The PDK used here is ASAP7 with modified .lib files: the timing, capacitance and power values were changed, while the .lef, .gds and wire RC files are unchanged. All results below are for the modified .lib, and differ from what the original PDK gives.

$ cat config.mk
export PLATFORM = asap7
export DESIGN_NAME = game_tick_sched
export DESIGN_NICKNAME = d
export VERILOG_FILES = /design/src/rtl/game_tick_sched.sv
export SDC_FILE = /design/constraint.sdc
export NUM_CORES = 1
export LEC_CHECK = 0
export BC_NLDM_LIB_FILES = /design/modified/asap7sc7p5t_AO_RVT_FF_nldm_211120.lib /design/modified/asap7sc7p5t_INVBUF_RVT_FF_nldm_220122.lib /design/modified/asap7sc7p5t_OA_RVT_FF_nldm_211120.lib /design/modified/asap7sc7p5t_SIMPLE_RVT_FF_nldm_211120.lib /design/modified/asap7sc7p5t_SEQ_RVT_FF_nldm_220123.lib
export BUFFER_PORTS_ARGS = -buffer_cell BUFx2_ASAP7_75t_R
export CAP_MARGIN = 5
export CORE_ASPECT_RATIO = 1.4
export CORE_UTILIZATION = 55
export CORNER = BC
export DETAILED_ROUTE_END_ITERATION = 10
export PLACE_DENSITY_LB_ADDON = 0.15
export RECOVER_POWER = 50
export SLEW_MARGIN = 20
export SYNTH_ARGS = -nofsm -noshare
export SYNTH_HDL_FRONTEND = slang
export SYNTH_SLANG_ARGS = --single-unit
export TNS_END_PERCENT = 10
$ cat constraint.sdc
# times in ps, capacitances in fF
create_clock -name clk -period 512 [get_ports clk]
set_clock_uncertainty 5 [all_clocks]
set_input_delay 25.6 -clock clk [delete_from_list [all_inputs] [get_ports clk]]
set_output_delay 25.6 -clock clk [all_outputs]
set_load 5 [all_outputs]
$ cat src/rtl/game_tick_sched.sv
// game_tick_sched: phase-aligned enable strobes for invader, player, shot and charge channels
module game_tick_sched #(
  parameter int CNT_W         = 27,
  parameter int INV_BASE      = 738281,
  parameter int LVL_STEP      = 65536,
  parameter int INV_MIN       = 131072,
  parameter int PLAYER_PERIOD = 184570,
  parameter int SHOT_PERIOD   = 92285,
  parameter int CHARGE_PERIOD = 23625000
) (
  input  logic             clk,
  input  logic             rst,
  input  logic             run,
  input  logic             lvl_start,
  input  logic [2:0]       level,
  output logic             inv_tick,
  output logic             player_tick,
  output logic             shot_tick,
  output logic             charge_tick,
  output logic [CNT_W-1:0] inv_period,
  output logic [1:0]       state
);
  typedef enum logic [1:0] {IDLE, LOAD, RUN, PAUSE} state_t;
  localparam int PW = CNT_W + 3;
  state_t cur, nxt;
  logic [PW-1:0] prod, base;
  logic [CNT_W-1:0] new_period;
  logic [CNT_W-1:0] cnt [4];
  logic [CNT_W-1:0] per [4];
  logic [3:0] tick;
  assign prod = PW'(level) * PW'(LVL_STEP);
  assign base = PW'(INV_BASE);
  // Underflow and sub-floor results both collapse to the floor period
  assign new_period = (prod > base || base - prod < PW'(INV_MIN)) ? CNT_W'(INV_MIN) : CNT_W'(base - prod);
  assign per[0] = CNT_W'(CHARGE_PERIOD);
  assign per[1] = CNT_W'(SHOT_PERIOD);
  assign per[2] = CNT_W'(PLAYER_PERIOD);
  assign per[3] = inv_period;
  always_comb begin
    nxt = lvl_start ? LOAD : (cur == IDLE) ? IDLE : run ? RUN : PAUSE;
  end
  // lvl_start clears immediately so no stale tick shows during the LOAD cycle
  always_ff @(posedge clk or posedge rst) begin
    if (rst) begin
      cur <= IDLE;
      inv_period <= CNT_W'(INV_BASE);
      tick <= '0;
      for (int i = 0; i < 4; i++) cnt[i] <= '0;
    end else begin
      cur <= nxt;
      if (cur == LOAD) inv_period <= new_period;
      for (int i = 0; i < 4; i++) begin
        if (lvl_start || cur == LOAD) begin
          cnt[i] <= '0;
          tick[i] <= 1'b0;
        end else if (cur == RUN) begin
          cnt[i] <= (cnt[i] == per[i] - CNT_W'(1)) ? '0 : cnt[i] + CNT_W'(1);
          tick[i] <= cnt[i] == per[i] - CNT_W'(1);
        end else begin
          tick[i] <= 1'b0;
        end
      end
    end
  end
  assign {inv_tick, player_tick, shot_tick, charge_tick} = tick;
  assign state = cur;
endmodule

$ cat asap7_excerpts/config.mk
# Some lines of asap7/config.mk
# The design's config.mk overrides what is set with ?=.
export DONT_USE_CELLS          = *x1p*_ASAP7* *xp*_ASAP7*
export DONT_USE_CELLS          += SDF* ICG*
export IO_PLACER_H             ?= M4
export IO_PLACER_V             ?= M5
export PLACE_DENSITY ?= 0.60
export MIN_ROUTING_LAYER       ?= M2
export MIN_CLK_ROUTING_LAYER   ?= M4
export MAX_ROUTING_LAYER       ?= M7
$ cat asap7_excerpts/tech.lef
# Some lines of asap7/lef/asap7_tech_1x_201209.lef
LAYER M2
  TYPE ROUTING ;
  DIRECTION HORIZONTAL ;
  WIDTH 0.018 ;
  PITCH 0.045 0.036 ;
END M2
LAYER M3
  TYPE ROUTING ;
  DIRECTION VERTICAL ;
  PITCH 0.036 ;
  WIDTH 0.018 ;
END M3
LAYER M4
  TYPE ROUTING ;
  DIRECTION HORIZONTAL ;
  PITCH 0.048 ;
  WIDTH 0.024 ;
END M4
LAYER M5
  TYPE ROUTING ;
  DIRECTION VERTICAL ;
  PITCH 0.048 ;
  WIDTH 0.024 ;
END M5
LAYER M6
  TYPE ROUTING ;
  DIRECTION HORIZONTAL ;
  PITCH 0.064 ;
  WIDTH 0.032 ;
END M6
LAYER M7
  TYPE ROUTING ;
  DIRECTION VERTICAL ;
  PITCH 0.064 ;
  WIDTH 0.032 ;
  TYPE ROUTING ;
  DIRECTION VERTICAL ;
END M7
# Some lines of asap7/lef/asap7sc7p5t_28_R_1x_220121a.lef
SITE asap7sc7p5t
  CLASS CORE ;
  SIZE 0.054 BY 0.270 ;
END asap7sc7p5t
$ cat asap7_excerpts/setRC.tcl
# Some lines of asap7/setRC.tcl
# Resistance in kohm and capacitance in fF, per um of wire. Final timing uses extracted values instead.
set_layer_rc -layer M2 -resistance 4.62311E-02 -capacitance 1.84542E-01
set_layer_rc -layer M3 -resistance 3.63251E-02 -capacitance 1.53955E-01
set_layer_rc -layer M4 -resistance 2.03083E-02 -capacitance 1.89434E-01
set_layer_rc -layer M5 -resistance 1.93005E-02 -capacitance 1.71593E-01
set_layer_rc -layer M6 -resistance 1.18619E-02 -capacitance 1.76146E-01
set_layer_rc -layer M7 -resistance 1.25311E-02 -capacitance 1.47030E-01
set_wire_rc -signal -resistance 3.23151E-02 -capacitance 1.73323E-01
set_wire_rc -clock -resistance 5.13971E-02 -capacitance 1.44549E-01
$ cat asap7_excerpts/modified/cells.lib
/* Modified .lib (not the original ASAP7 values) */
/* An excerpt, not the whole library; the values are the modified ones that the flow read. It holds,
   for a selection of cell families, the type with the most instances after synthesis of run 1. Some
   cells of the worst setup path after layout of run 1 are included. Delay tables are given for some
   arcs of that path, cut to the rows and columns near its slews and loads. Further tables are
   examples, with their first few index points only. All files have the units and conditions of the
   first. Other cells, attributes and tables are omitted. */
/* /design/modified/asap7sc7p5t_AO_RVT_FF_nldm_211120.lib (modified) */
library (asap7sc7p5t_AO_RVT_FF_nldm_211120) {
  delay_model : table_lookup;
  capacitive_load_unit (1,ff);
  leakage_power_unit : "1pW";
  time_unit : "1ps";
  voltage_unit : "1V";
  nom_voltage : 0.77;
  lu_table_template (delay_template_7x7_x1) {
    variable_1 : input_net_transition;
    variable_2 : total_output_net_capacitance;
  }
  cell (AO21x1_ASAP7_75t_R) {
    area : 0.08748;
    leakage_power () {
      value : 113.181;
    }
    pin (Y) {
      direction : output;
      function : "(A1 * A2) + (B)";
      max_capacitance : 46.08;
      timing () {
        related_pin : "A1";
        timing_sense : positive_unate;
        timing_type : combinational;
        cell_fall (delay_template_7x7_x1) {
          index_1 ("5, 10");
          index_2 ("5.76, 11.52, 23.04");
          values ( \
            "27.1479, 40.5492, 67.1766", \
            "28.649, 42.0583, 68.6894" \
          );
        }
      }
    }
    pin (A1) {
      direction : input;
      capacitance : 0.421605;
    }
    pin (A2) {
      direction : input;
      capacitance : 0.431238;
    }
    pin (B) {
      direction : input;
      capacitance : 0.431435;
    }
  }
}
/* /design/modified/asap7sc7p5t_INVBUF_RVT_FF_nldm_220122.lib (modified) */
library (asap7sc7p5t_INVBUF_RVT_FF_nldm_211120) {
  lu_table_template (delay_template_7x7_x1) {
    variable_1 : input_net_transition;
    variable_2 : total_output_net_capacitance;
  }
  power_lut_template (power_template_7x7_x1) {
    variable_1 : input_transition_time;
    variable_2 : total_output_net_capacitance;
  }
  cell (BUFx2_ASAP7_75t_R) {
    area : 0.0729;
    leakage_power () {
      value : 105.244;
    }
    pin (Y) {
      direction : output;
      function : "A";
      max_capacitance : 92.16;
      timing () {
        related_pin : "A";
        timing_sense : positive_unate;
        timing_type : combinational;
        cell_rise (delay_template_7x7_x1) {
          index_1 ("5, 10");
          index_2 ("1.44, 2.88");
          values ( \
            "13.4747, 15.9031", \
            "15.0938, 17.516" \
          );
        }
      }
      internal_power () {
        related_pin : "A";
        rise_power (power_template_7x7_x1) {
          index_1 ("5, 10, 20");
          index_2 ("1.44, 2.88");
          values ( \
            "0.200523, 0.209674", \
            "0.194521, 0.202489", \
            "0.189425, 0.194992" \
          );
        }
      }
    }
    pin (A) {
      direction : input;
      capacitance : 0.54819;
    }
  }
  cell (INVx1_ASAP7_75t_R) {
    area : 0.04374;
    leakage_power () {
      value : 68.494;
    }
    pin (Y) {
      direction : output;
      function : "!A";
      max_capacitance : 46.08;
      timing () {
        related_pin : "A";
        timing_sense : negative_unate;
        timing_type : combinational;
        cell_rise (delay_template_7x7_x1) {
          index_1 ("5, 10");
          index_2 ("0.72, 1.44");
          values ( \
            "4.89066, 6.75026", \
            "6.28242, 8.33379" \
          );
        }
      }
    }
    pin (A) {
      direction : input;
      capacitance : 0.471764;
    }
  }
}
/* /design/modified/asap7sc7p5t_OA_RVT_FF_nldm_211120.lib (modified) */
library (asap7sc7p5t_OA_RVT_FF_nldm_211120) {
  lu_table_template (delay_template_7x7_x1) {
    variable_1 : input_net_transition;
    variable_2 : total_output_net_capacitance;
  }
  cell (OAI21x1_ASAP7_75t_R) {
    area : 0.11664;
    leakage_power () {
      value : 119.963;
    }
    pin (Y) {
      direction : output;
      function : "(!A1 * !A2) + (!B)";
      max_capacitance : 46.08;
      timing () {
        related_pin : "A1";
        timing_sense : negative_unate;
        timing_type : combinational;
        cell_rise (delay_template_7x7_x1) {
          index_1 ("5, 10, 20");
          index_2 ("0.72, 1.44");
          values ( \
            "6.17552, 7.72743", \
            "7.39491, 8.92247", \
            "9.42994, 11.3193" \
          );
        }
      }
    }
    pin (A1) {
      direction : input;
      capacitance : 0.817879;
    }
    pin (A2) {
      direction : input;
      capacitance : 0.712087;
    }
    pin (B) {
      direction : input;
      capacitance : 0.910067;
    }
  }
}
/* /design/modified/asap7sc7p5t_SIMPLE_RVT_FF_nldm_211120.lib (modified) */
library (asap7sc7p5t_SIMPLE_RVT_FF_nldm_250407) {
  lu_table_template (delay_template_7x7) {
    variable_1 : input_net_transition;
    variable_2 : total_output_net_capacitance;
  }
  power_lut_template (power_template_7x7) {
    variable_1 : input_transition_time;
    variable_2 : total_output_net_capacitance;
  }
  cell (AND2x2_ASAP7_75t_R) {
    area : 0.08748;
    cell_leakage_power : 197.401;
    leakage_power () {
      value : 197.401;
    }
    pin (Y) {
      direction : output;
      function : "(A * B)";
      max_capacitance : 92.16;
    }
    pin (A) {
      direction : input;
      capacitance : 0.41849;
    }
    pin (B) {
      direction : input;
      capacitance : 0.426988;
    }
  }
  cell (AND2x4_ASAP7_75t_R) {
    area : 0.1458;
    pin (Y) {
      direction : output;
      function : "(A * B)";
      max_capacitance : 184.32;
      timing () {
        related_pin : "A";
        timing_sense : positive_unate;
        timing_type : combinational;
        cell_rise (delay_template_7x7) {
          index_1 ("40, 80, 160");
          index_2 ("2.88, 5.76");
          values ( \
            "28.8947, 32.7386", \
            "33.7638, 37.7136", \
            "39.3063, 43.5144" \
          );
        }
      }
    }
    pin (A) {
      direction : input;
      capacitance : 0.834935;
    }
    pin (B) {
      direction : input;
      capacitance : 0.804602;
    }
  }
  cell (AND3x1_ASAP7_75t_R) {
    area : 0.08748;
    pin (Y) {
      direction : output;
      function : "(A * B * C)";
      max_capacitance : 46.08;
      timing () {
        related_pin : "A";
        timing_sense : positive_unate;
        timing_type : combinational;
        cell_rise (delay_template_7x7) {
          index_1 ("10, 20, 40");
          index_2 ("0.72, 1.44, 2.88");
          values ( \
            "25.969, 29.8563, 36.5208", \
            "29.7699, 33.6775, 40.3631", \
            "34.8897, 38.8365, 45.6944" \
          );
        }
      }
    }
    pin (A) {
      direction : input;
      capacitance : 0.483458;
    }
    pin (B) {
      direction : input;
      capacitance : 0.453211;
    }
    pin (C) {
      direction : input;
      capacitance : 0.477609;
    }
  }
  cell (NAND2x1_ASAP7_75t_R) {
    area : 0.08748;
    cell_leakage_power : 156.269;
    leakage_power () {
      value : 156.269;
    }
    pin (Y) {
      direction : output;
      function : "(!A) + (!B)";
      max_capacitance : 46.08;
      timing () {
        related_pin : "A";
        timing_sense : negative_unate;
        timing_type : combinational;
        cell_rise (delay_template_7x7) {
          index_1 ("80, 160, 320");
          index_2 ("11.52, 23.04");
          values ( \
            "69.6902, 103.538", \
            "94.196, 134.522", \
            "129.224, 182.454" \
          );
        }
      }
    }
    pin (A) {
      direction : input;
      capacitance : 0.766076;
    }
    pin (B) {
      direction : input;
      capacitance : 0.76719;
    }
  }
  cell (NOR2x1_ASAP7_75t_R) {
    area : 0.08748;
    cell_leakage_power : 54.13;
    leakage_power () {
      value : 54.13;
    }
    pin (Y) {
      direction : output;
      function : "(!A * !B)";
      max_capacitance : 46.08;
      timing () {
        related_pin : "A";
        timing_sense : negative_unate;
        timing_type : combinational;
        cell_rise (delay_template_7x7) {
          index_1 ("5, 10");
          index_2 ("0.72, 1.44, 2.88");
          values ( \
            "6.0407, 7.72253, 11.012", \
            "7.12574, 8.86125, 12.1671" \
          );
        }
      }
    }
    pin (A) {
      direction : input;
      capacitance : 1.06765;
    }
    pin (B) {
      direction : input;
      capacitance : 1.08211;
    }
  }
  cell (OR2x2_ASAP7_75t_R) {
    area : 0.08748;
    pin (Y) {
      direction : output;
      function : "(A) + (B)";
      max_capacitance : 92.16;
      timing () {
        related_pin : "A";
        timing_sense : positive_unate;
        timing_type : combinational;
        cell_fall (delay_template_7x7) {
          index_1 ("40, 80, 160");
          index_2 ("1.44, 2.88, 5.76");
          values ( \
            "24.6549, 27.3197, 31.7381", \
            "29.8602, 32.6683, 37.2394", \
            "37.3416, 40.3662, 45.1798" \
          );
        }
      }
    }
    pin (A) {
      direction : input;
      capacitance : 0.545413;
    }
    pin (B) {
      direction : input;
      capacitance : 0.54344;
    }
  }
  cell (OR3x1_ASAP7_75t_R) {
    area : 0.08748;
    cell_leakage_power : 115.763;
    leakage_power () {
      value : 115.763;
    }
    pin (Y) {
      direction : output;
      function : "(A) + (B) + (C)";
      max_capacitance : 46.08;
      internal_power () {
        related_pin : "C";
        rise_power (power_template_7x7) {
          index_1 ("5, 10");
          index_2 ("0.72, 1.44");
          values ( \
            "0.183309, 0.189307", \
            "0.178745, 0.183515" \
          );
        }
      }
    }
    pin (A) {
      direction : input;
      capacitance : 0.62101;
    }
    pin (B) {
      direction : input;
      capacitance : 0.582528;
    }
    pin (C) {
      direction : input;
      capacitance : 0.613955;
    }
  }
  cell (TIEHIx1_ASAP7_75t_R) {
    area : 0.04374;
    cell_leakage_power : 1.13295;
    leakage_power () {
      value : 1.13295;
    }
    pin (H) {
      direction : output;
      function : "1";
    }
  }
  cell (XOR2x2_ASAP7_75t_R) {
    area : 0.16038;
    cell_leakage_power : 250.775;
    leakage_power () {
      value : 250.775;
    }
    pin (Y) {
      direction : output;
      function : "(A * !B) + (!A * B)";
      max_capacitance : 92.16;
      timing () {
        related_pin : "A";
        timing_sense : non_unate;
        timing_type : combinational;
        cell_rise (delay_template_7x7) {
          index_1 ("5, 10, 20");
          index_2 ("1.44, 2.88, 5.76");
          values ( \
            "26.9915, 30.0124, 35.1547", \
            "28.7061, 31.7317, 36.873", \
            "31.6879, 34.7161, 39.8606" \
          );
        }
      }
    }
    pin (A) {
      direction : input;
      capacitance : 0.707036;
    }
    pin (B) {
      direction : input;
      capacitance : 0.768035;
    }
  }
}
/* /design/modified/asap7sc7p5t_SEQ_RVT_FF_nldm_220123.lib (modified) */
library (asap7sc7p5t_SEQ_RVT_FF_nldm_220123) {
  lu_table_template (delay_template_7x7) {
    variable_1 : input_net_transition;
    variable_2 : total_output_net_capacitance;
  }
  power_lut_template (passive_power_template_7x1) {
    variable_1 : input_transition_time;
  }
  cell (DFFASRHQNx1_ASAP7_75t_R) {
    area : 0.37908;
    leakage_power () {
      value : 242.152;
    }
    pin (QN) {
      direction : output;
      function : "IQN";
      max_capacitance : 46.08;
      timing () {
        related_pin : "CLK";
        timing_sense : non_unate;
        timing_type : rising_edge;
        cell_fall (delay_template_7x7) {
          index_1 ("5, 10, 20, 40");
          index_2 ("5.76, 11.52");
          values ( \
            "53.5704, 68.3294", \
            "55.0287, 69.7871", \
            "57.6935, 72.4494", \
            "61.6316, 76.3965" \
          );
        }
      }
    }
    pin (CLK) {
      direction : input;
      capacitance : 0.412585;
      internal_power () {
        when : "(!D * !RESETN * !SETN * !QN)";
        rise_power (passive_power_template_7x1) {
          index_1 ("5, 10");
          values ( \
            "0.24084, 0.237355" \
          );
        }
      }
    }
    pin (D) {
      direction : input;
      capacitance : 0.511212;
    }
    pin (RESETN) {
      direction : input;
      capacitance : 0.658385;
    }
    pin (SETN) {
      direction : input;
      capacitance : 0.954857;
    }
    ff (IQN,IQNN) {
      clear : "!SETN";
      clocked_on : "CLK";
      next_state : "!D";
      preset : "!RESETN";
    }
  }
}
# results with the modified .lib
Cells and area after synthesis of run 1, for the excerpt's cell types
Instances and area
  DFFASRHQNx1: count 118, area 44.731 um^2
  BUFx2: count 78, area 5.686 um^2
  OR3x1: count 62, area 5.424 um^2
  INVx1: count 56, area 2.449 um^2
  AND2x2: count 39, area 3.412 um^2
  OAI21x1: count 35, area 4.082 um^2
  AO21x1: count 33, area 2.887 um^2
  AND3x1: count 31, area 2.712 um^2
  XOR2x2: count 25, area 4.010 um^2
  NOR2x1: count 24, area 2.100 um^2
  NAND2x1: count 22, area 1.925 um^2
  OR2x2: count 17, area 1.487 um^2
  AND2x4: count 2, area 0.292 um^2
  TIEHIx1: count 1, area 0.044 um^2
  other types (17): count 170, area 19.596 um^2
  total: count 713, area 100.835 um^2

Worst setup path after layout of run 1, arc by arc
Loads are pin plus wire capacitance. Wire resistance can move a delay away from a plain table lookup.
Start of the path
  kind: flip-flop to flip-flop
  launch clock arrival: 63.8 ps
Arcs
  DFFASRHQNx1: timing arc CLK->QN, edges rise->fall, wire delay to the input 0.0 ps, input slew 11.4 ps, fanout 10, load capacitance 6.23 fF, arc delay 56.4 ps
  OR2x2: timing arc A->Y, edges fall->fall, wire delay to the input 0.3 ps, input slew 41.9 ps, fanout 2, load capacitance 1.45 fF, arc delay 24.9 ps
  AO21x1: timing arc A1->Y, edges fall->fall, wire delay to the input 0.1 ps, input slew 9.1 ps, fanout 20, load capacitance 16.52 fF, arc delay 49.2 ps
  NAND2x1: timing arc A->Y, edges fall->rise, wire delay to the input 5.9 ps, input slew 94.0 ps, fanout 27, load capacitance 18.38 fF, arc delay 93.4 ps
  AND2x4: timing arc A->Y, edges rise->rise, wire delay to the input 2.6 ps, input slew 144.2 ps, fanout 9, load capacitance 5.04 fF, arc delay 41.1 ps
  AND3x1: timing arc A->Y, edges rise->rise, wire delay to the input 0.2 ps, input slew 21.2 ps, fanout 1, load capacitance 0.69 fF, arc delay 29.9 ps
At the end point
  arrival time: 367.7 ps
  required time: 557.0 ps
  path slack: 189.3 ps

# results with the modified .lib
==> flow_summary.ini, run 1 <==
[outcome]
outcome = finished, violations left
violations = capacitance limit, slew limit

[drt]
drc_errors = 0
ant_nets = 0
vias = 6804
drt_pre_antenna_iters = 4
wirelength_mm = 1.882
drt_iter0_drc = 120
wl_per_cell_um = 1.962
drt-vias-per-instance = 7.095

[power]
p_clk_frac = 0.641
swShare = 0.3154
ir_drop_v = 0.002352
p_leak_nw = 82.21
p_int_mw = 0.4517
power_switching_mw = 0.2081
p_comb_frac = 0.110
pwr-share-seq = 0.249
p_per_area_mw_per_mm2 = 5797

[sta]
worstMarginPinSlew_ps = 366.7
finalSetupViolCount = 0
drv_slew = 72
rsz0062_at_grt = false
setup_ws_ps = 189.3
layout_min_cycle_time_ps = 322.7
slew_headroom = -0.1459
fin_crit_sh = 0.6303
timing.final.hold_violations = 0
fmax_mhz = 3099
tns_ps = 0

[critical_path]
rr_startpoint = state[1]
cp_slowest_stage_delay_ps = 93
r2r_cells = 5
startpoint = state[1]
worstPathArrival_ps = 368
worst_setup_path_start_kind = register
rr_endpoint = cnt[14]
path_cells = OR2x2, AO21x1, NAND2x1, AND2x4, AND3x1
worstSetupEndpointType = register
cp.depth = 5
criticalPathCategory = reg -> reg
crit_slowest_cell = NAND2x1
cp_top_family = simple AND/OR/NAND/NOR gates
required_ps = 557
ff2ff_setup_slack_ps = 189
critPathBufInv = 0
critical_path_peak_fanout = 27
endpoint = cnt[14]

[yosys]
synth_area_per_cell_sq_um = 0.1414
synthDistinctLibCells = 31
netlist_instances = 713
yosysSeqAreaShare = 0.4436
syn_area_sq_um = 100.8
synth-seq-cells = 118
synth-main-ff-cell = DFFASRHQNx1
async_reset_ff_frac = 1.000
yosys_warnings = 1

[layout]
antennaDiodeCount = 0
nets = 835
final_common_cell = TIEHIx1
final_cell_mix = TIEHIx1, DFFASRHQNx1, OR3x1
area_growth_pct = 12.90
drive_above_1_share = 0.2390

[floorplan]
floorplan.initialDensity = 0.5555
chipHeight_um = 18.02
core_sq_um = 181.5
row_count = 59
top_level_ports = 40
dieArea_sq_um = 242.2
die_w_um = 13.44

[global_route]
grt_pass1_wl_mm = 3.077
grt_max_degree = 72
grt_pass1_vias = 6390
overflow = 0
track_usage = 0.09742

[cts]
cts.sinks = 118
cts_tree = built
htreeDepth = 4
cts_buffers = 17
clockBufferDepth = 2
cts_root_buf = BUFx4
path_clk_slew_ps = 11
clkLatencyLatePin_ps = 64

[worst_hold_path]
hp-start = lvl_start
min_delay_path_depth = 4
hp-class = in -> reg

[run]
cap_violations = 1

[place]
io_buffers = 16
pre_cts_slack_ps = 193.1
dp_hpwl_mm = 1.265
place_congestion = 0.5157
==> state kept, by name, summed over array words and instances, names as in the netlist <==
| register | count |
|---|---|
| state | 2 |
| inv_period | 4 |
| cnt | 108 |
| tick | 4 |
==> final cells by class <==
class / count / area, sq um
clock buffers: 23 / 5.409
well taps: 118 / 3.441
multi-input cells: 459 / 47.88
tie cells: 141 / 6.167
flip-flops and latches: 118 / 44.73
fillers: 963 / 67.67
repair buffers: 35 / 2.668
inverters: 56 / 2.449
clock inverters: 9 / 1.094
==> power by group through the flow <==
stage	clock network (mW)	logic (mW)	registers (mW)
after floorplan	0	0.0699	0.165
after global placement	0	0.0685	0.167
after detailed placement	0	0.0694	0.167
after CTS	0.426	0.0718	0.164
after global routing	0.437	0.0769	0.165
final	0.423	0.0725	0.164
==> cells by family (layout without fill, tap and decap cells) <==
family / count (synthesis) / in the layout / share of synthesized area
AOI/OAI and AO/OA: 130 / 130 / 0.1408
DFF: 118 / 118 / 0.4436
other: 2 / 141 / 0.0008676
buffers and inverters: 134 / 123 / 0.08068
xor gates and xnor gates: 43 / 43 / 0.06839
and+or+nand+nor: 286 / 286 / 0.2656
==> routing by layer <==
layer	global-route usage	up-vias	routed length (um)
M1	-	2546	-
M2	0.2088	3895	652
M3	0.2151	325	1052
M4	0.02768	38	145
M5	0.02351	0	32
M6	0	0	0
M7	0	-	0
==> through the flow <==
stage                     hold WS [ps]  area (sq um)  utilization  power, mW  std cells
after CTS                        2.511         113.8       0.6270     0.6615        958
after global routing             6.097         113.8       0.6272     0.6786        959
after global placement           29.35         106.2       0.5851     0.2353        912
after detailed placement         29.99         106.3       0.5859     0.2364        913
final                            8.056         113.8       0.6272     0.6599        959
after floorplan                  27.55         106.9            -     0.2345        852
==> cells in the mapped netlist (all sizes together) (2+ instances only) <==
cell / number / area share
AOI211: 3 / 0.0052
OAI22: 3 / 0.0043
AO221: 3 / 0.0043
INV: 56 / 0.024
OR4: 42 / 0.043
OR5: 15 / 0.017
DFFASRHQN: 118 / 0.44
AND4: 26 / 0.026
AND2: 41 / 0.037
AND5: 4 / 0.0046
AO21: 33 / 0.029
OR2: 17 / 0.015
OA211: 3 / 0.0035
OA21: 28 / 0.028
OAI21: 35 / 0.040
OR3: 63 / 0.055
XOR2: 25 / 0.040
XNOR2: 18 / 0.029
NAND2: 22 / 0.019
AO32: 4 / 0.0046
BUF: 78 / 0.056
AND3: 31 / 0.027
NOR2: 24 / 0.021
AOI21: 16 / 0.019
AOI22: 2 / 0.0029
==> worst min path at each step <==
stage / slack [ps] / to
2_1_floorplan: 28 / cnt[80]
6_report: 8 / cnt[15]
3_3_place_gp: 29 / cnt[102]
5_1_grt: 6 / inv_period[18]
4_1_cts: 3 / cnt[103]
3_5_place_dp: 30 / cnt[102]
==> tightest hold or removal path: stages <==
cell and delay [ps]:
BUFx2 11, BUFx2 16, AO21x1 25, AOI21x1 9
==> timing repair <==
item | 4_1_cts | 5_1_grt
setup buffers | 0 | 0
hold buffers | 13 | 1
endpoints found under the setup margin | 0 | 0
hold endpoints to repair | 9 | 1
resized for setup | 0 | 0
Note: power is estimated with default switching activity, not from simulation.
==> run 2: changes to the inputs <==
ABC_AREA = 1   (was unset)
clock period = 330 ps   (was 512 ps; I/O delays follow)
# results with the modified .lib
==> run 2 against run 1 <==
Wire length grew 34%. Die area grew 30%. Via count grew 29%. Combinational power grew 72%. The flow now finishes without violations. Hold slack lost 2.4 ps.
==> flow_summary.ini, run 2 <==
[layout]
final_common_cell = NOR2x1
stdcell_area_sq_um = 149.6
antennaDiodeCount = 0
top_register = cnt
drive_above_1_share = 0.1137
area_growth_pct = 10.17
seq_area_sq_um = 44.73
fill_cells = 1430
final_cell_mix = NOR2x1, NAND2x1, INVx1
reg.largest.list = cnt: 108 flops, inv_period: 4 flops, tick: 4 flops
nets = 1218
multiInputGateArea_sq_um = 78.31
largest_register_ffs = 108

[sta]
timing.final.hold_violations = 0
rsz0062_at_grt = false
fmax_mhz = 4018
drv_slew = 0
layout_min_cycle_time_ps = 248.9
tns_ps = 0
fin_crit_sh = 0.7541
worstMarginPinSlew_ps = 183.3
finalSetupViolCount = 0
slew_headroom = 0.4273

[floorplan]
die_w_um = 15.28
row_count = 68
dieArea_sq_um = 314.5
chipHeight_um = 20.59
top_level_ports = 40
core_sq_um = 242.9
floorplan.initialDensity = 0.5589

[run]
cap_violations = 0

[yosys]
syn_area_sq_um = 135.8
synth.area.top_cells = DFFASRHQNx1, NOR2x1, NAND2x1
yosys_warnings = 1
synth_area_per_cell_sq_um = 0.1260
synth-seq-cells = 118
synth_top_area_share = 0.3295
yosysSeqAreaShare = 0.3295
ys_top_cells_by_count = NOR2x1, NAND2x1, INVx1
netlist_instances = 1077
post-synth-top-area-cell = DFFASRHQNx1
synthDistinctLibCells = 39
async_reset_ff_frac = 1.000
synth-main-ff-cell = DFFASRHQNx1
yosysMostFrequentCell = NOR2x1

[place]
dp_hpwl_mm = 1.885
postPlaceCellArea_sq_um = 142.2
io_buffers = 16
place_congestion = 0.5973

[drt]
drt-m2-wl_um = 906
drt_pre_antenna_iters = 3
wl_per_cell_um = 1.858
drt-vias-per-instance = 6.472
vias = 8795
drc_errors = 0
routed-wl-m4_um = 128
wirelength_mm = 2.525
ant_nets = 0
top_layer_used = M5
drt_iter0_drc = 120
route.m3.wl_mm = 1.441

[global_route]
grt_max_degree = 62
grt_pass1_vias = 8512
track_usage = 0.1027
overflow = 0
grt_pass1_wl_mm = 4.157

[cts]
clockBufferDepth = 2
htreeDepth = 4
clkLatencyLatePin_ps = 64
cts_root_buf = BUFx4
cts_resized = 0
cts.sinks = 118
path_clk_slew_ps = 12
cts_setup_buffers = 0
cts_tree = built
cts_buffers = 17

[power]
swShare = 0.3345
ir_drop_v = 0.003448
p_int_mw = 0.6466
power_switching_mw = 0.3250
p_clk_frac = 0.632
pwr-share-seq = 0.240
p_per_area_mw_per_mm2 = 6497
p_leak_nw = 105.4
p_comb_frac = 0.128

[critical_path]
crit_slowest_cell = DFFASRHQNx1
worstSetupEndpointType = register
r2r_cells = 8
worst_setup_path_start_kind = register
cp_top_family = simple AND/OR/NAND/NOR gates
critPathBufInv = 2
rr_startpoint = state[1]
required_ps = 375
critical_path_peak_fanout = 32
criticalPathCategory = reg -> reg
ff2ff_setup_slack_ps = 81
worstPathArrival_ps = 294
path_cells = INVx1, OAI21x1, NOR2x2, INVx3, NAND2x1, NOR2x1, XOR2x2, NOR2x1
rr_endpoint = cnt[32]
cp_slowest_stage_delay_ps = 45
crit_top_cell = NOR2x1

[worst_hold_path]
hp-start = level[2]
min_delay_path_depth = 5
holdPathEnd = inv_period[18]
hp-class = in -> reg

[outcome]
outcome = finished, final reports clean
==> run 2: cell count changes in the layout (fill, tap and decap cells not counted), sizes merged, moves of 38 or more <==
cell and change:
NOR3 +61, OAI21 +52, OR3 -61, NAND2 +168
INV +102, AND2 -38, NOR2 +178
==> run 2: how the worst max path moves through the flow <==
| stage | startpoint | end | slack (ps) | cells past startpoint |
|---|---|---|---|---|
| after floorplan | rst | inv_period[16] | 69 | 1 |
| after global placement | state[1] | cnt[32] | 99 | 8 |
| after detailed placement | state[1] | cnt[8] | 95 | 8 |
| after CTS | state[1] | cnt[8] | 92 | 8 |
| after global routing | state[1] | cnt[8] | 72 | 8 |
| final | state[1] | cnt[32] | 81 | 8 |
==> run 2: repair_timing <==
| action | 4_1_cts | 5_1_grt |
|---|---|---|
| hold endpoints to repair | 34 | 0 |
| setup endpoints to repair | 0 | 0 |
| hold buffers | 25 | 0 |
==> run 2: worst reg2reg max path, stage delays in order, from the launching register on <==
cell and delay, ps:
DFFASRHQNx1 45, INVx1 20, OAI21x1 37, NOR2x2 19, INVx3 29, NAND2x1 36
NOR2x1 12, XOR2x2 25, NOR2x1 7
==> run 2: logic make-up (layout without fill, tap and decap cells) <==
logic type	count (synthesis)	in the layout	synth area share
xor gates and xnor gates	20	20	0.02449
and+or+nand+nor	508	508	0.3822
DFF	118	118	0.3295
other	2	141	0.0006444
buffers and inverters	230	237	0.09301
AOI/OAI and AO/OA	199	199	0.1701
==> run 2: layer usage <==
metal	global-route usage	vias to the layer above
M7	0	-
M6	0	0
M5	0.02286	0
M4	0.01833	45
M3	0.2338	306
M2	0.2196	4969
M1	-	3475
==> run 2: power by group through the flow <==
| stage | combinational (mW) | sequential (mW) | clock, mW |
|---|---|---|---|
| floorplan | 0.113 | 0.238 | 0 |
| global placement | 0.118 | 0.238 | 0 |
| detailed placement | 0.119 | 0.239 | 0 |
| CTS | 0.126 | 0.234 | 0.621 |
| global route | 0.133 | 0.234 | 0.638 |
| finish | 0.125 | 0.233 | 0.614 |
==> run 2: area by class of cell <==
type                    instances  share of cell area
flip-flops and latches        118              0.2991
well taps                     136             0.02652
inverters                     160             0.04767
repair buffers                 46             0.02349
multi-input cells             727              0.5236
clock inverters                 6            0.003997
clock buffers                  25             0.03441
tie cells                     141             0.04124
==> run 2: through the flow <==
step                      power [mW]    util  hold slack, ps  std cells  worst slack [ps]
after floorplan               0.3507       -           6.085       1216             68.65
after global placement        0.3565  0.5854           18.45       1303             98.81
after detailed placement      0.3574  0.5854           18.36       1303             95.46
after CTS                     0.9804  0.6166           3.113       1359             92.12
after global routing           1.005  0.6157           2.087       1359             72.04
final                         0.9717  0.6157           5.695       1359             81.14
==> run 3: changes to the inputs <==
clock period = 211 ps   (was 330 ps; I/O delays follow)
# results with the modified .lib
==> run 3 against run 2 <==
Combinational power up 70%. Setup slack lost 70 ps. Count of clock-buffer cells in the layout decreased by 1. Wire length increased by 1.5%. Non-clock buffer count grew 35. Fmax increased by 25%. Clock power rose by 39%. Sequential power grew 57%. Total power up 47%. Sequential cell count did not move. Critical path type unchanged.
==> flow_summary.ini, run 3 (synthesis results as in run 2) <==
[outcome]
outcome = finished, final reports clean

[cts]
cts_buffers = 17
path_clk_slew_ps = 11
clkLatencyLatePin_ps = 64
cts_tree = built
htreeDepth = 4
cts_root_buf = BUFx4
cts.sinks = 118
clockBufferDepth = 2

[critical_path]
crit_top_cell = NOR2x2
crit_slowest_cell = DFFASRHQNx1
criticalPathCategory = reg -> reg
path_cells = INVx3, NOR2x2, NOR2x2, BUFx6f, NOR3x1, NAND2x1, INVx1, AOI21x1
cp_slowest_stage_delay_ps = 51
r2r_cells = 8
worstSetupEndpointType = register
required_ps = 255
critical_path_peak_fanout = 36
worst_setup_path_start_kind = register
worstPathArrival_ps = 244

[floorplan]
core_sq_um = 242.9
row_count = 68
top_level_ports = 40
floorplan.initialDensity = 0.5589
die_w_um = 15.28
dieArea_sq_um = 314.5
chipHeight_um = 20.59

[sta]
worstMarginPinSlew_ps = 90.95
slew_headroom = 0.7158
rsz0062_at_grt = false
setup_ws_ps = 11.59
fin_crit_sh = 0.9451
timing.final.hold_violations = 0
fmax_mhz = 5015
finalSetupViolCount = 0
whs_ps = 4.233
drv_slew = 0
layout_min_cycle_time_ps = 199.4
tns_ps = 0

[place]
pre_cts_slack_ps = 14.48
dp_hpwl_mm = 1.968
postPlaceCellArea_sq_um = 145.3
io_buffers = 16
place_inst = 1337
place_congestion = 0.5896

[power]
swShare = 0.3454
pwr-share-seq = 0.255
p_int_mw = 0.9375
p_per_area_mw_per_mm2 = 9405
p_leak_nw = 109.8
p_total_mw = 1.432
p_clk_frac = 0.597
p_comb_frac = 0.148
ir_drop_v = 0.004170
power_switching_mw = 0.4947

[drt]
route.m3.wl_mm = 1.434
drt_iter0_drc = 100
drc_errors = 0
wirelength_mm = 2.563
drt_pre_antenna_iters = 4
ant_nets = 0
drt-vias-per-instance = 6.489
routed-wl-m4_um = 152
vias = 9045
wl_per_cell_um = 1.839
drt-m2-wl_um = 934

[global_route]
grt_max_degree = 41
track_usage = 0.1031
overflow = 0
grt_pass1_vias = 8406
grt_pass1_wl_mm = 4.164

[layout]
nets = 1253
antennaDiodeCount = 0
final_common_cell = NOR2x1
stdcell_area_sq_um = 152.3
multiInputGateArea_sq_um = 78.37
fin_util = 0.6270
area_growth_pct = 12.18
drive_above_1_share = 0.1391
instances_no_fill = 1394
largest_register_ffs = 108
fill_cells = 1385
seq_area_sq_um = 44.73
final_cell_mix = NOR2x1, NAND2x1, INVx1
reg.largest.list = cnt: 108 flops, inv_period: 4 flops, tick: 4 flops
top_register = cnt

[run]
cap_violations = 0

[worst_hold_path]
hp-class = in -> reg
min_delay_path_depth = 6
run 3: critical path, delay by kind of cell (launching register included):
kind                   cells  cell delay (ps)
AO/OA/AOI/OAI              1                9
flip-flops                 1               51
AND/OR/NAND/NOR            4               52
buffers and inverters      3               47
run 3: path summary, 6_finish.rpt:
| check | start | endpoint | slack (ps) |
|---|---|---|---|
| setup / recovery | state[0] | cnt[45] | 12 |
| hold / removal | level[2] | inv_period[19] | 4 |
| setup reg to reg | state[0] | cnt[45] | 12 |
| hold reg to reg | cnt[94] | cnt[94] | 34 |
| max in group asynchronous | rst | inv_period[16] | 129 |
| min in group asynchronous | rst | cnt[6] | 16 |
run 3: metal layers:
metal	vias up	share of wire	global-route usage
M6	0	0	0
M2	5106	0.36	0.2292
M5	0	0.016	0.02094
M7	-	0	0
M4	45	0.059	0.01923
M3	349	0.56	0.2288
M1	3545	-	-
run 3: cell type report:
| cell class | instances | area share |
|---|---|---|
| clock buffers | 24 | 0.02958 |
| clock inverters | 7 | 0.003734 |
| inverters | 160 | 0.04749 |
| multi-input cells | 727 | 0.5146 |
| flip-flops and latches | 118 | 0.2937 |
| well taps | 136 | 0.02604 |
| tie cells | 141 | 0.04050 |
| repair buffers | 81 | 0.04433 |
run 3: repair_timing:
action	4_1_cts	5_1_grt
hold buffers	25	0
setup buffers	0	1
resized for setup	0	1
endpoints found under the setup margin	0	2
endpoints found under the hold margin	135	0
run 3: power by group through the flow:
stage,clock network [mW],registers (mW),logic (mW)
floorplan,0,0.372,0.177
global placement,0,0.373,0.200
detailed placement,0,0.373,0.201
CTS,0.866,0.366,0.213
global route,0.892,0.366,0.226
finish,0.855,0.365,0.212
